$ cat src/rtl/counter_pkg.sv
// Shared types and helpers for the modulo up/down counter.
// Holds the decoded per-cycle command and parameter sanity checks.
package counter_pkg;

    typedef enum logic [1:0] {
        CMD_HOLD,
        CMD_CLEAR,
        CMD_LOAD,
        CMD_STEP
    } cmd_e;

    // Legal when 1 <= MAX_VAL <= 2**WIDTH-1 and 1 <= STEP <= MAX_VAL.
    function automatic bit params_ok(
        input int width,
        input int max_val,
        input int step,
        input int saturate
    );
        longint top;
        bit     ok;
        ok = 1'b1;
        if (width < 1 || width > 31) begin
            ok = 1'b0;
        end else begin
            top = (longint'(1) << width) - 1;
            if (max_val < 1 || longint'(max_val) > top) ok = 1'b0;
            if (step < 1 || step > max_val) ok = 1'b0;
            if (saturate != 0 && saturate != 1) ok = 1'b0;
        end
        return ok;
    endfunction

    // Priority: clear > load > enable > hold (reset handled in the register).
    function automatic cmd_e decode_cmd(
        input logic clear,
        input logic load,
        input logic enable
    );
        cmd_e c;
        priority case (1'b1)
            clear:   c = CMD_CLEAR;
            load:    c = CMD_LOAD;
            enable:  c = CMD_STEP;
            default: c = CMD_HOLD;
        endcase
        return c;
    endfunction

endpackage

$ cat src/rtl/mod_step_calc.sv
// Combinational wrap/saturate step arithmetic for mod_counter.
// Works one bit wider than the count so nothing truncates mid-way.
module mod_step_calc
    import counter_pkg::*;
#(
    parameter int WIDTH    = 4,
    parameter int MAX_VAL  = (2 ** WIDTH) - 1,
    parameter int STEP     = 1,
    parameter int SATURATE = 0
) (
    input  logic [WIDTH-1:0] count_i,
    input  logic             up_dn_i,
    output logic [WIDTH-1:0] next_step_val_o,
    output logic             step_limit_o
);

    localparam logic [WIDTH:0]   MAX_W  = (WIDTH+1)'(MAX_VAL);
    localparam logic [WIDTH:0]   STEP_W = (WIDTH+1)'(STEP);
    localparam logic [WIDTH:0]   MOD_W  = MAX_W + (WIDTH+1)'(1);
    localparam logic [WIDTH-1:0] MAX_V  = WIDTH'(MAX_VAL);
    localparam logic [WIDTH-1:0] STEP_V = WIDTH'(STEP);

    logic [WIDTH:0]   cnt_ext;
    logic [WIDTH:0]   up_sum;
    logic [WIDTH-1:0] up_wrap;
    logic [WIDTH-1:0] dn_sub;
    logic [WIDTH-1:0] dn_wrap;
    logic             up_over;
    logic             dn_under;

    assign cnt_ext  = {1'b0, count_i};
    assign up_sum   = cnt_ext + STEP_W;
    assign up_over  = up_sum > MAX_W;
    assign up_wrap  = WIDTH'(up_sum - MOD_W);
    assign dn_under = cnt_ext < STEP_W;
    assign dn_sub   = count_i - STEP_V;
    assign dn_wrap  = WIDTH'(cnt_ext + MOD_W - STEP_W);

    // Pick the in-range, wrapped or clamped result for this direction.
    always_comb begin
        next_step_val_o = count_i;
        step_limit_o    = 1'b0;
        if (up_dn_i) begin
            if (up_over) begin
                step_limit_o = 1'b1;
                if (SATURATE != 0) begin
                    next_step_val_o = MAX_V;
                end else begin
                    next_step_val_o = up_wrap;
                end
            end else begin
                next_step_val_o = up_sum[WIDTH-1:0];
            end
        end else begin
            if (dn_under) begin
                step_limit_o = 1'b1;
                if (SATURATE != 0) begin
                    next_step_val_o = '0;
                end else begin
                    next_step_val_o = dn_wrap;
                end
            end else begin
                next_step_val_o = dn_sub;
            end
        end
    end

endmodule

$ cat src/rtl/mod_counter.sv
// Parametrised modulo up/down counter with load, clear and limit events.
// Wrap or clamp at the range ends; limit pulses, ovf_sticky latches it.
module mod_counter
    import counter_pkg::*;
#(
    parameter int WIDTH    = 4,
    parameter int MAX_VAL  = (2 ** WIDTH) - 1,
    parameter int STEP     = 1,
    parameter int SATURATE = 0
) (
    input  logic             clk,
    input  logic             rst,
    input  logic             enable,
    input  logic             up_dn,
    input  logic             clear,
    input  logic             load,
    input  logic [WIDTH-1:0] load_val,
    input  logic             ovf_clr,
    output logic [WIDTH-1:0] count,
    output logic             at_max,
    output logic             at_min,
    output logic             limit,
    output logic             ovf_sticky
);

    if (!params_ok(WIDTH, MAX_VAL, STEP, SATURATE)) begin : g_bad_params
        $error("mod_counter: illegal WIDTH/MAX_VAL/STEP/SATURATE");
    end

    localparam logic [WIDTH:0]   MAX_W = (WIDTH+1)'(MAX_VAL);
    localparam logic [WIDTH-1:0] MAX_V = WIDTH'(MAX_VAL);

    logic [WIDTH-1:0] count_q;
    logic [WIDTH-1:0] count_d;
    logic             limit_q;
    logic             limit_d;
    logic             sticky_q;
    logic             sticky_d;

    cmd_e             cmd;
    logic [WIDTH-1:0] step_val;
    logic             step_lim;
    logic [WIDTH-1:0] load_clip;

    mod_step_calc #(
        .WIDTH    (WIDTH),
        .MAX_VAL  (MAX_VAL),
        .STEP     (STEP),
        .SATURATE (SATURATE)
    ) u_step (
        .count_i         (count_q),
        .up_dn_i         (up_dn),
        .next_step_val_o (step_val),
        .step_limit_o    (step_lim)
    );

    assign load_clip = ({1'b0, load_val} > MAX_W) ? MAX_V : load_val;

    // Resolve the single command that acts this cycle.
    always_comb begin
        cmd = decode_cmd(clear, load, enable);
    end

    // Next count and limit from the decoded command; sticky absorbs limit.
    always_comb begin
        count_d = count_q;
        limit_d = 1'b0;
        unique case (cmd)
            CMD_CLEAR: begin
                count_d = '0;
            end
            CMD_LOAD: begin
                count_d = load_clip;
            end
            CMD_STEP: begin
                count_d = step_val;
                limit_d = step_lim;
            end
            default: begin
                count_d = count_q;
            end
        endcase
        sticky_d = (sticky_q & ~ovf_clr) | limit_d;
    end

    // State registers with synchronous reset.
    always_ff @(posedge clk) begin
        if (rst) begin
            count_q  <= '0;
            limit_q  <= 1'b0;
            sticky_q <= 1'b0;
        end else begin
            count_q  <= count_d;
            limit_q  <= limit_d;
            sticky_q <= sticky_d;
        end
    end

    assign count      = count_q;
    assign limit      = limit_q;
    assign ovf_sticky = sticky_q;
    assign at_max     = count_q == MAX_V;
    assign at_min     = count_q == '0;

endmodule

$ cat config.mk
export PLATFORM = asap7
export DESIGN_NAME = mod_counter
export DESIGN_NICKNAME = d
export VERILOG_FILES = /design/src/rtl/counter_pkg.sv /design/src/rtl/mod_step_calc.sv /design/src/rtl/mod_counter.sv
export SDC_FILE = /design/constraint.sdc
export NUM_CORES = 1
export LEC_CHECK = 0
export BUFFER_PORTS_ARGS = -buffer_cell BUFx2_ASAP7_75t_R
export CORE_AREA = 0.8 0.8 4.9 5.1
export CORNER = WC
export DETAILED_ROUTE_END_ITERATION = 8
export DIE_AREA = 0 0 5.7 5.9
export GPL_TIMING_DRIVEN = 0
export PLACE_DENSITY = 0.66
export SLEW_MARGIN = 40
export SYNTH_ARGS = -nofsm -noshare
export SYNTH_HDL_FRONTEND = slang
export SYNTH_HIERARCHICAL = 1
export SYNTH_MINIMUM_KEEP_SIZE = 0
export SYNTH_SLANG_ARGS = --single-unit
$ cat constraint.sdc
# times in ps, capacitances in fF
create_clock -name clk -period 485 [get_ports clk]
set_input_delay 48.5 -clock clk [delete_from_list [all_inputs] [get_ports clk]]
set_output_delay 48.5 -clock clk [all_outputs]
set_load 5 [all_outputs]
=== Word-level counts from Yosys, hierarchy flattened ===
Cells that the tools add are included.

* Mux-type cells: 11
* Add/subtract/negate cells: 5
* Reductions and logical operators: 2
* Magnitude comparators: 2
* Eq/ne operators: 4
* Bitwise operators: 3

{| class="wikitable"
|+ Operators with widths
! operator !! number
|-
| $mux 4 || 3
|-
| $pmux 4 s3 || 1
|-
| $sub 4x1->4 const B || 3
|-
| $mux 2 || 3
|-
| $add 4x1->5 const B || 1
|-
| $gt 5x4->1 const B || 1
|-
| $add 4x1->4 const B || 1
|-
| $eq 2x2->1 const B || 2
|-
| $eq 4x4->1 const B || 1
|-
| $logic_not 4->1 || 1
|-
| $lt 4x1->1 const B || 1
|-
| $mux 1 || 4
|-
| $reduce_bool 3->1 || 1
|-
| $eq 2x1->1 const B || 1
|-
| $and 1x1->1 || 1
|-
| $not 1->1 || 1
|-
| $or 1x1->1 || 1
|}

* Bits in registers: 6
* Output and inout bits: 8
* Input port bits: 11

=== Depth between registers and ports, before layout ===
Gate-level depths: netlist of the first run.

* Word-level depth: 6
* Gate-level depth with buffers: 7
* Mapped depth without buffers: 6

=== Cells and area by module ===
The synthesis of the first run kept the hierarchy.

{| class="wikitable"
|+ By module, submodules not included
! module !! instances !! area each (um^2) !! cells an instance
|-
| mod_counter || 1 || 4.855 || 41
|-
| mod_step_calc || 1 || 1.516 || 14
|}

=== Worst setup path after synthesis of the first run ===
No wires, ideal clock.

* Kind: reg-to-reg
* Start point: register count_q[1] (netlist: count[1])
* End point: register count_q[3] (netlist: count[3])
* Period minus slack after synthesis: 414.5 ps
* Stages on the path, launching flop included: 8
* Library setup time: 7.9 ps
* Arrival time: 406.6 ps
* Required time: 477.1 ps
* Buffers on the path: 1
* Path slack: 70.5 ps
* Path through: DFFHQNx1 INVx1 NOR2x1 AO21x2 XOR2x1 OR3x1 OA211x2 BUFx6f

* Cells in the longest elaborated chain, start to end: 5
* Elaborated cells between the ends (all ways): 11

{| class="wikitable"
|+ RTL lines
! item !! line !! text
|-
| from (decl) || mod_counter.sv:33 || <nowiki>logic [WIDTH-1:0] count_q;</nowiki>
|-
| from (signal assigned) || mod_counter.sv:93 || <nowiki>count_q <= count_d;</nowiki>
|-
| $add 4x1->4 or $add 4x1->5 (tied branches) || mod_step_calc.sv:37, mod_step_calc.sv:32 ||
|-
| $sub 4x1->4 (tied with other cells) || mod_step_calc.sv:37 || <nowiki>assign dn_wrap = WIDTH'(cnt_ext + MOD_W - STEP_W);</nowiki>
|-
| $mux 4 (on tied branches) || mod_step_calc.sv:55, mod_step_calc.sv:44 ||
|-
| $mux 4 * || mod_step_calc.sv:43 || <nowiki>if (up_dn_i) begin</nowiki>
|-
| net step_val[3] || mod_counter.sv:41 || <nowiki>logic [WIDTH-1:0] step_val;</nowiki>
|-
| $pmux 4 s3 * || mod_counter.sv:68 || <nowiki>unique case (cmd)</nowiki>
|}

The timed path passes the listed nets; every way through them passes the cells marked *.
A chain may end at the register's enable or synchronous reset.

=== Worst setup path in the final report of the first run ===
* Start point: register count_q[0] (netlist: count[0])
* End point: register count_q[2] (netlist: count[2])

The elaborated chain is that of the path after synthesis.

==> metrics, run 1 <==
unrepaired setup endpoints after global routing=no; netlist area before placement=6.37 um2; count of port buffers added during placement=18; distinct cell type count after synthesis=20; share of final-layout standard cells stronger than drive strength 1=56.6%; number of H-tree levels=1; final clock period utilization by the worst path=81.1%; area of the core region=16.4 um2; Slew Limit Fails=0; P&R area growth vs syn=37.8%; Setup TNS=0 ps; post-DR wirelength/cell=0.981 um; syn nets=66; maximum achievable frequency=2.54 GHz; maximum buffer depth of the clock tree=2; Clock Skews=2.40 ps; maximum number of pins on one net before global-route repair=8; time the worst path needs with I/O delays and setup=393 ps; Routed Wire Length=104 um; startpoint of the worst-slack reg-to-reg timing path=count[0]; Max-Slew Margin vs Limit=72.8%; Detailed Routing Iterations Pass 1=2; post-CTS repair timing setup buffer count=0; clock latency of the later-clocked register in the worst-skew pair=52 ps; capture point of the worst reg-to-reg path=count[2]; TritonCTS clock tree=built; overall power consumption=0.0000324 W; Crit path arrival time=442 ps; number of hold buffers added after CTS=0; die extent in y=5.90 um; Routability Congestion=0.470; CTS-repair resized insts=0; Yosys reg bits=6; vias in the first global route=536; final antenna diode count=0; worst reg2reg setup slack=92 ps; outcome=finished, final reports clean; portion of the post-synthesis area used by sequential elements=27.5%; required time of the critical path=534 ps; power per cell area=3690 nW/um2; nature of the critical path endpoint=flip-flop; total number of clock tree sinks=6; count of nets left with antenna violations after detail routing=0; launch instance of the worst min-delay path=rst; total setup violations reported at the end of the flow=0; number of vias in the routed layout=512; number of max-capacitance violations reported=0; Critical Path End=count[2]; count of endpoints failing hold in the final timing report=0; starting utilization of the core area=38.8%; type of element launching the critical path=flip-flop; DRC violation total after the first TritonRoute iteration=9; Reg clk slew, reported paths=18 ps; kind of critical path=reg -> reg; Root Buffer=BUFx2_ASAP7_75t_R; boundary pin count=19; die area=33.6 um2; first-pass GRT wire length=191 um; average via count per standard cell=4.83; cell count after synthesis=55; leakage power summed over all cells=115 nW; overall global routing resource usage=4.51%; startpoint of the worst setup timing path=count[0]; path category of the worst min-delay check=in -> reg; worst slew pin tran=87.2 ps; HPWL reported at the end of detailed placement=93.4 um; depth of the worst register-to-register path=7; Post-Synthesis Mean Instance Area=0.116 um2; overall die width=5.70 um; count of synthesis-stage warnings from yosys=33; number of buffers inserted during clock tree synthesis=3; largest voltage drop on the vdd net=0.826 mV; Overflow after GRT=0; site row count=15; largest fanout of any net on the critical path=7; DRC errors left=0; number of nets at the end of the flow=89
## cells in the mapped netlist, drive strengths merged
master / n / share of area [%]
AND2: 1 / 1.4
AND3: 1 / 1.4
AND4: 3 / 5.0
AO21: 3 / 4.3
BUF: 4 / 9.2
DFFHQN: 6 / 27
INV: 13 / 9.8
NOR2: 4 / 5.5
OA21: 5 / 8.0
OA211: 4 / 7.3
OR3: 5 / 6.9
OR4: 1 / 1.6
OR5: 1 / 1.8
XNOR2: 2 / 5.0
XOR2: 2 / 5.3
## logic make-up (layout without fill, tap and decap cells)
group                     count (synthesis)  count (layout)  synth area share, %
AOI/OAI and AO/OA                        12              12                 19.7
xor gates and xnor gates                  4               4                 10.3
buffers and inverters                    17              38                 19.0
DFF                                       6               6                 27.5
and+or+nand+nor                          16              16                 23.6
## per-layer routing
layer  global-route usage (%)  wire length (um)  vias up
M2                       7.79                38      250
M7                          0                 0        -
M5                       3.42                 8        0
M3                       9.27                46       32
M1                          -                 -      221
M6                          0                 0        0
M4                       1.72                10        9
## through the flow
| stage | instance area [um2] | setup slack, ps | hold slack, ps | util, % | cells |
|---|---|---|---|---|---|
| finish | 8.78 | 91.8 | 33.2 | 53.5 | 106 |
| global route | 8.78 | 75.3 | 32.4 | 53.5 | 106 |
| CTS | 8.78 | 92.0 | 32.5 | 53.5 | 106 |
| detailed placement | 8.56 | 94.0 | 90.9 | 52.2 | 103 |
| global placement | 8.56 | 96.2 | 90.5 | 52.2 | 103 |
| floorplan | 6.37 | 70.5 | 62.8 | - | 55 |
## worst min path at each step
stage               depth (start not counted)  slack, ps    endpoint
floorplan                                   2         63  ovf_sticky
global placement                            3         90  ovf_sticky
detailed placement                          3         91  ovf_sticky
CTS                                         3         33  ovf_sticky
global route                                3         32  ovf_sticky
finish                                      3         33  ovf_sticky
## layout by cell type, fill, tap and decap left out, types with 2 or more instances in the layout
cell type and count:
NOR2x1_ASAP7_75t_R 4, DFFHQNx1_ASAP7_75t_R 6, BUFx2_ASAP7_75t_R 21, XNOR2x2_ASAP7_75t_R 2, INVx2_ASAP7_75t_R 2, AO21x1_ASAP7_75t_R 2, OR3x1_ASAP7_75t_R 5, AND4x1_ASAP7_75t_R 2
OA21x2_ASAP7_75t_R 5, OA211x2_ASAP7_75t_R 4, INVx1_ASAP7_75t_R 10, BUFx6f_ASAP7_75t_R 4
## registers in the layout, summed over array words and instances (netlist names)
name        cells
count           4
ovf_sticky      1
limit           1
## where the power goes
group,switching [W],internal [W],leakage [nW]
logic,0.00000515,0.00000591,95.7
clock network,0.00000369,0.00000486,2.83
registers,0.000000383,0.0000122,16.0
## critical path, stage by stage (launching register included)
cell and delay (ps):
DFFHQNx1_ASAP7_75t_R 87, INVx1_ASAP7_75t_R 55, AND3x1_ASAP7_75t_R 51, AO21x1_ASAP7_75t_R 27, XOR2x2_ASAP7_75t_R 41, OR3x1_ASAP7_75t_R 44
OA211x2_ASAP7_75t_R 58, BUFx6f_ASAP7_75t_R 27
## layout make-up
cell class	instances	area, um2
Fill cell	104	7.63
Multi-Input combinational cell	32	3.41
Sequential cell	6	1.75
Timing Repair Buffer	18	1.31
Tap cell	30	0.875
Inverter	13	0.627
Buffer	4	0.583
Clock buffer	3	0.219
(Power assumes the default switching activity.)
==> run 2: changes to the inputs <==
--- a/config.mk
+++ b/config.mk
@@ -5,13 +5,14 @@
 export SDC_FILE = /design/constraint.sdc
 export NUM_CORES = 1
 export LEC_CHECK = 0
+export ABC_AREA = 1
 export BUFFER_PORTS_ARGS = -buffer_cell BUFx2_ASAP7_75t_R
-export CORE_AREA = 0.8 0.8 4.9 5.1
+export CORE_AREA = 0.8 0.8 5.1 5.3
 export CORNER = WC
 export DETAILED_ROUTE_END_ITERATION = 8
-export DIE_AREA = 0 0 5.7 5.9
+export DIE_AREA = 0 0 5.9 6.1
 export GPL_TIMING_DRIVEN = 0
-export PLACE_DENSITY = 0.66
+export PLACE_DENSITY = 0.75
 export SLEW_MARGIN = 40
 export SYNTH_ARGS = -nofsm -noshare
 export SYNTH_HDL_FRONTEND = slang
==> constraint.sdc (replaced) <==
# times in ps, capacitances in fF
create_clock -name clk -period 390 [get_ports clk]
set_input_delay 39 -clock clk [delete_from_list [all_inputs] [get_ports clk]]
set_output_delay 39 -clock clk [all_outputs]
set_load 5 [all_outputs]
==> metrics, run 2 <==
number of max-capacitance violations reported=0; vias in the first global route=683; time the worst path needs with I/O delays and setup=322 ps; async set-or-reset flop fraction in the synthesized netlist=0%; CTS-repair resized insts=0; area of the core region=18.4 um2; max reg flops=4; Detailed Routing Iterations Pass 1=2; starting utilization of the core area=46.7%; total number of clock tree sinks=6; DRC violation total after the first TritonRoute iteration=1; number of nets at the end of the flow=107; Routability Congestion=0.463; distinct cell type count after synthesis=19; number of fillers in the final layout=129; final non-filler cell total=126; Synth area leader=DFFHQNx1_ASAP7_75t_R; die area=36.0 um2; Clock Skews=2.02 ps; average via count per standard cell=4.85; Setup WS pre-CTS=67.7 ps; fraction of synthesized cell area taken by the top area cell type=20.3%; number of vias in the routed layout=611; clock latency of the later-clocked register in the worst-skew pair=51 ps; Post-Synthesis Mean Instance Area=0.118 um2; Crit path arrival time=283 ps; largest voltage drop on the vdd net=1.81 mV; maximum number of pins on one net before global-route repair=9; site row count=16; maximum buffer depth of the clock tree=2; synthesized-area fraction occupied by ao, oa, aoi and oai cells=20.3%; final clock period utilization by the worst path=82.5%; fraction of the mapped netlist area in simple logic gates=45.4%; die extent in y=6.10 um; number of hold buffers added after CTS=0; post-DR wirelength/cell=1.00 um; count of nets left with antenna violations after detail routing=0; Top Layer Used=M5; portion of the post-synthesis area used by sequential elements=20.3%; post-CTS repair timing setup buffer count=0; Slew Limit Fails=0; count of synthesis-stage warnings from yosys=33; total setup violations reported at the end of the flow=0; count of port buffers added during placement=18; syn nets=84; number of buffers inserted during clock tree synthesis=3; first-pass GRT wire length=239 um; routed wl M4=9 um; share of the synthesized netlist area taken by xor and xnor gates=1.86%; post-synthesis share of cell area spent on full adders, half adders and majority gates=0%; number of H-tree levels=1; boundary pin count=19; HPWL reported at the end of detailed placement=116 um; worst slew pin tran=78.5 ps; combinational family with the most area after synthesis=simple AND/OR/NAND/NOR gates; cell count after synthesis=73; kind of critical path=reg -> out; type of element launching the critical path=flip-flop; highest-count cells in the layout ignoring fill and taps=21 x BUFx2_ASAP7_75t_R, 10 x NOR2x1_ASAP7_75t_R, 8 x INVx1_ASAP7_75t_R, 8 x OAI21x1_ASAP7_75t_R, 7 x AOI21x1_ASAP7_75t_R; largest fanout of any net on the critical path=8; outcome=finished, final reports clean; Overflow after GRT=0; overall die width=5.90 um; final antenna diode count=0; overall global routing resource usage=5.18%; leading post-synthesis cells by cell area=DFFHQNx1_ASAP7_75t_R 20%, OAI21x1_ASAP7_75t_R 11%, NOR2x1_ASAP7_75t_R 10%, AOI21x1_ASAP7_75t_R 9.5%, NAND3x1_ASAP7_75t_R 9.3%; Max-Slew Margin vs Limit=75.5%; Routed Wire Length=126 um; nature of the critical path endpoint=primary output; power per cell area=4060 nW/um2; path category of the worst min-delay check=in -> reg; post-route worst setup slack=68.1 ps; Root Buffer=BUFx2_ASAP7_75t_R; count of endpoints failing hold in the final timing report=0; leakage power summed over all cells=126 nW; overall power consumption=0.0000450 W; number of cells after detailed placement=123; required time of the critical path=351 ps; P&R area growth vs syn=28.6%; Reg clk slew, reported paths=18 ps; WL M3=65 um; DRC errors left=0; most instantiated library cell after synthesis=NOR2x1_ASAP7_75t_R; Yosys reg bits=6; unrepaired setup endpoints after global routing=no; Setup TNS=0 ps; commonest cells in the synthesized netlist=10 x NOR2x1_ASAP7_75t_R, 8 x INVx1_ASAP7_75t_R, 8 x OAI21x1_ASAP7_75t_R; prevailing post-synth register cell=DFFHQNx1_ASAP7_75t_R; most common cell after layout, fill and taps aside=BUFx2_ASAP7_75t_R; DRT M2 WL=42 um; netlist area before placement=8.60 um2; share of final-layout standard cells stronger than drive strength 1=41.5%; TritonCTS clock tree=built; maximum achievable frequency=3.11 GHz
==> run 2: changes by cell type in the layout (fill, tap and decap cells not counted), moves of 4 or more <==
cell                 previous run  this run
OAI21x1_ASAP7_75t_R             0         8
AOI21x1_ASAP7_75t_R             0         7
NOR2x1_ASAP7_75t_R              4        10
NAND3x1_ASAP7_75t_R             0         5
OA21x2_ASAP7_75t_R              5         0
OA211x2_ASAP7_75t_R             4         0
OR3x1_ASAP7_75t_R               5         1
==> run 2: area by class of cell <==
class / count / area (um2) / area share (%)
plain buffers: 1 / 0.146 / 1.32
flip-flops and latches: 6 / 1.75 / 15.8
well taps: 32 / 0.933 / 8.43
clock buffers: 3 / 0.219 / 1.98
multi-input cells: 50 / 5.82 / 52.6
repair buffers: 18 / 1.31 / 11.9
inverters: 16 / 0.889 / 8.04
==> run 2: where the power goes <==
| group | internal, W | switching, W | total [W] |
|---|---|---|---|
| Clock | 0.00000605 | 0.00000473 | 0.0000108 |
| Sequential | 0.0000154 | 0.000000463 | 0.0000158 |
| Combinational | 0.00000710 | 0.0000111 | 0.0000183 |
==> run 2: metrics by stage <==
stage                     util, %  instance area (um2)  hold WS (ps)
after global placement       58.9                 10.8          64.9
after floorplan                 -                 8.60          33.2
after CTS                    60.0                 11.1          9.59
after detailed placement     58.9                 10.8          66.5
after global routing         60.0                 11.1          9.71
final                        60.0                 11.1          9.44
==> run 2: cells by family (layout without fill, tap and decap cells) <==
| group | after synthesis | in the layout |
|---|---|---|
| AO/OA/AOI/OAI | 15 | 15 |
| XOR/XNOR | 1 | 1 |
| buffers and inverters | 17 | 38 |
| flip-flops | 6 | 6 |
| AND/OR/NAND/NOR | 34 | 34 |
==> run 2: worst paths after layout <==
kind         startpoint    endpoint  slack, ps  depth (start not counted)
max            count[1]      at_max         68                          3
min                 rst  ovf_sticky          9                          2
max reg2reg    count[0]    count[3]         70                          9
min reg2reg  ovf_sticky  ovf_sticky         96                          2
==> run 2: worst max-delay path, cell delays in order (launching register included) <==
cell and delay, ps:
DFFHQNx1_ASAP7_75t_R 85, INVx2_ASAP7_75t_R 47, AND4x1_ASAP7_75t_R 55, BUFx2_ASAP7_75t_R 43
==> run 2: metal layers <==
| layer | vias up | track usage, % |
|---|---|---|
| M3 | 26 | 12.2 |
| M2 | 298 | 8.54 |
| M7 | - | 0 |
| M1 | 274 | - |
| M4 | 13 | 1.19 |
| M5 | 0 | 3.30 |
| M6 | 0 | 0 |
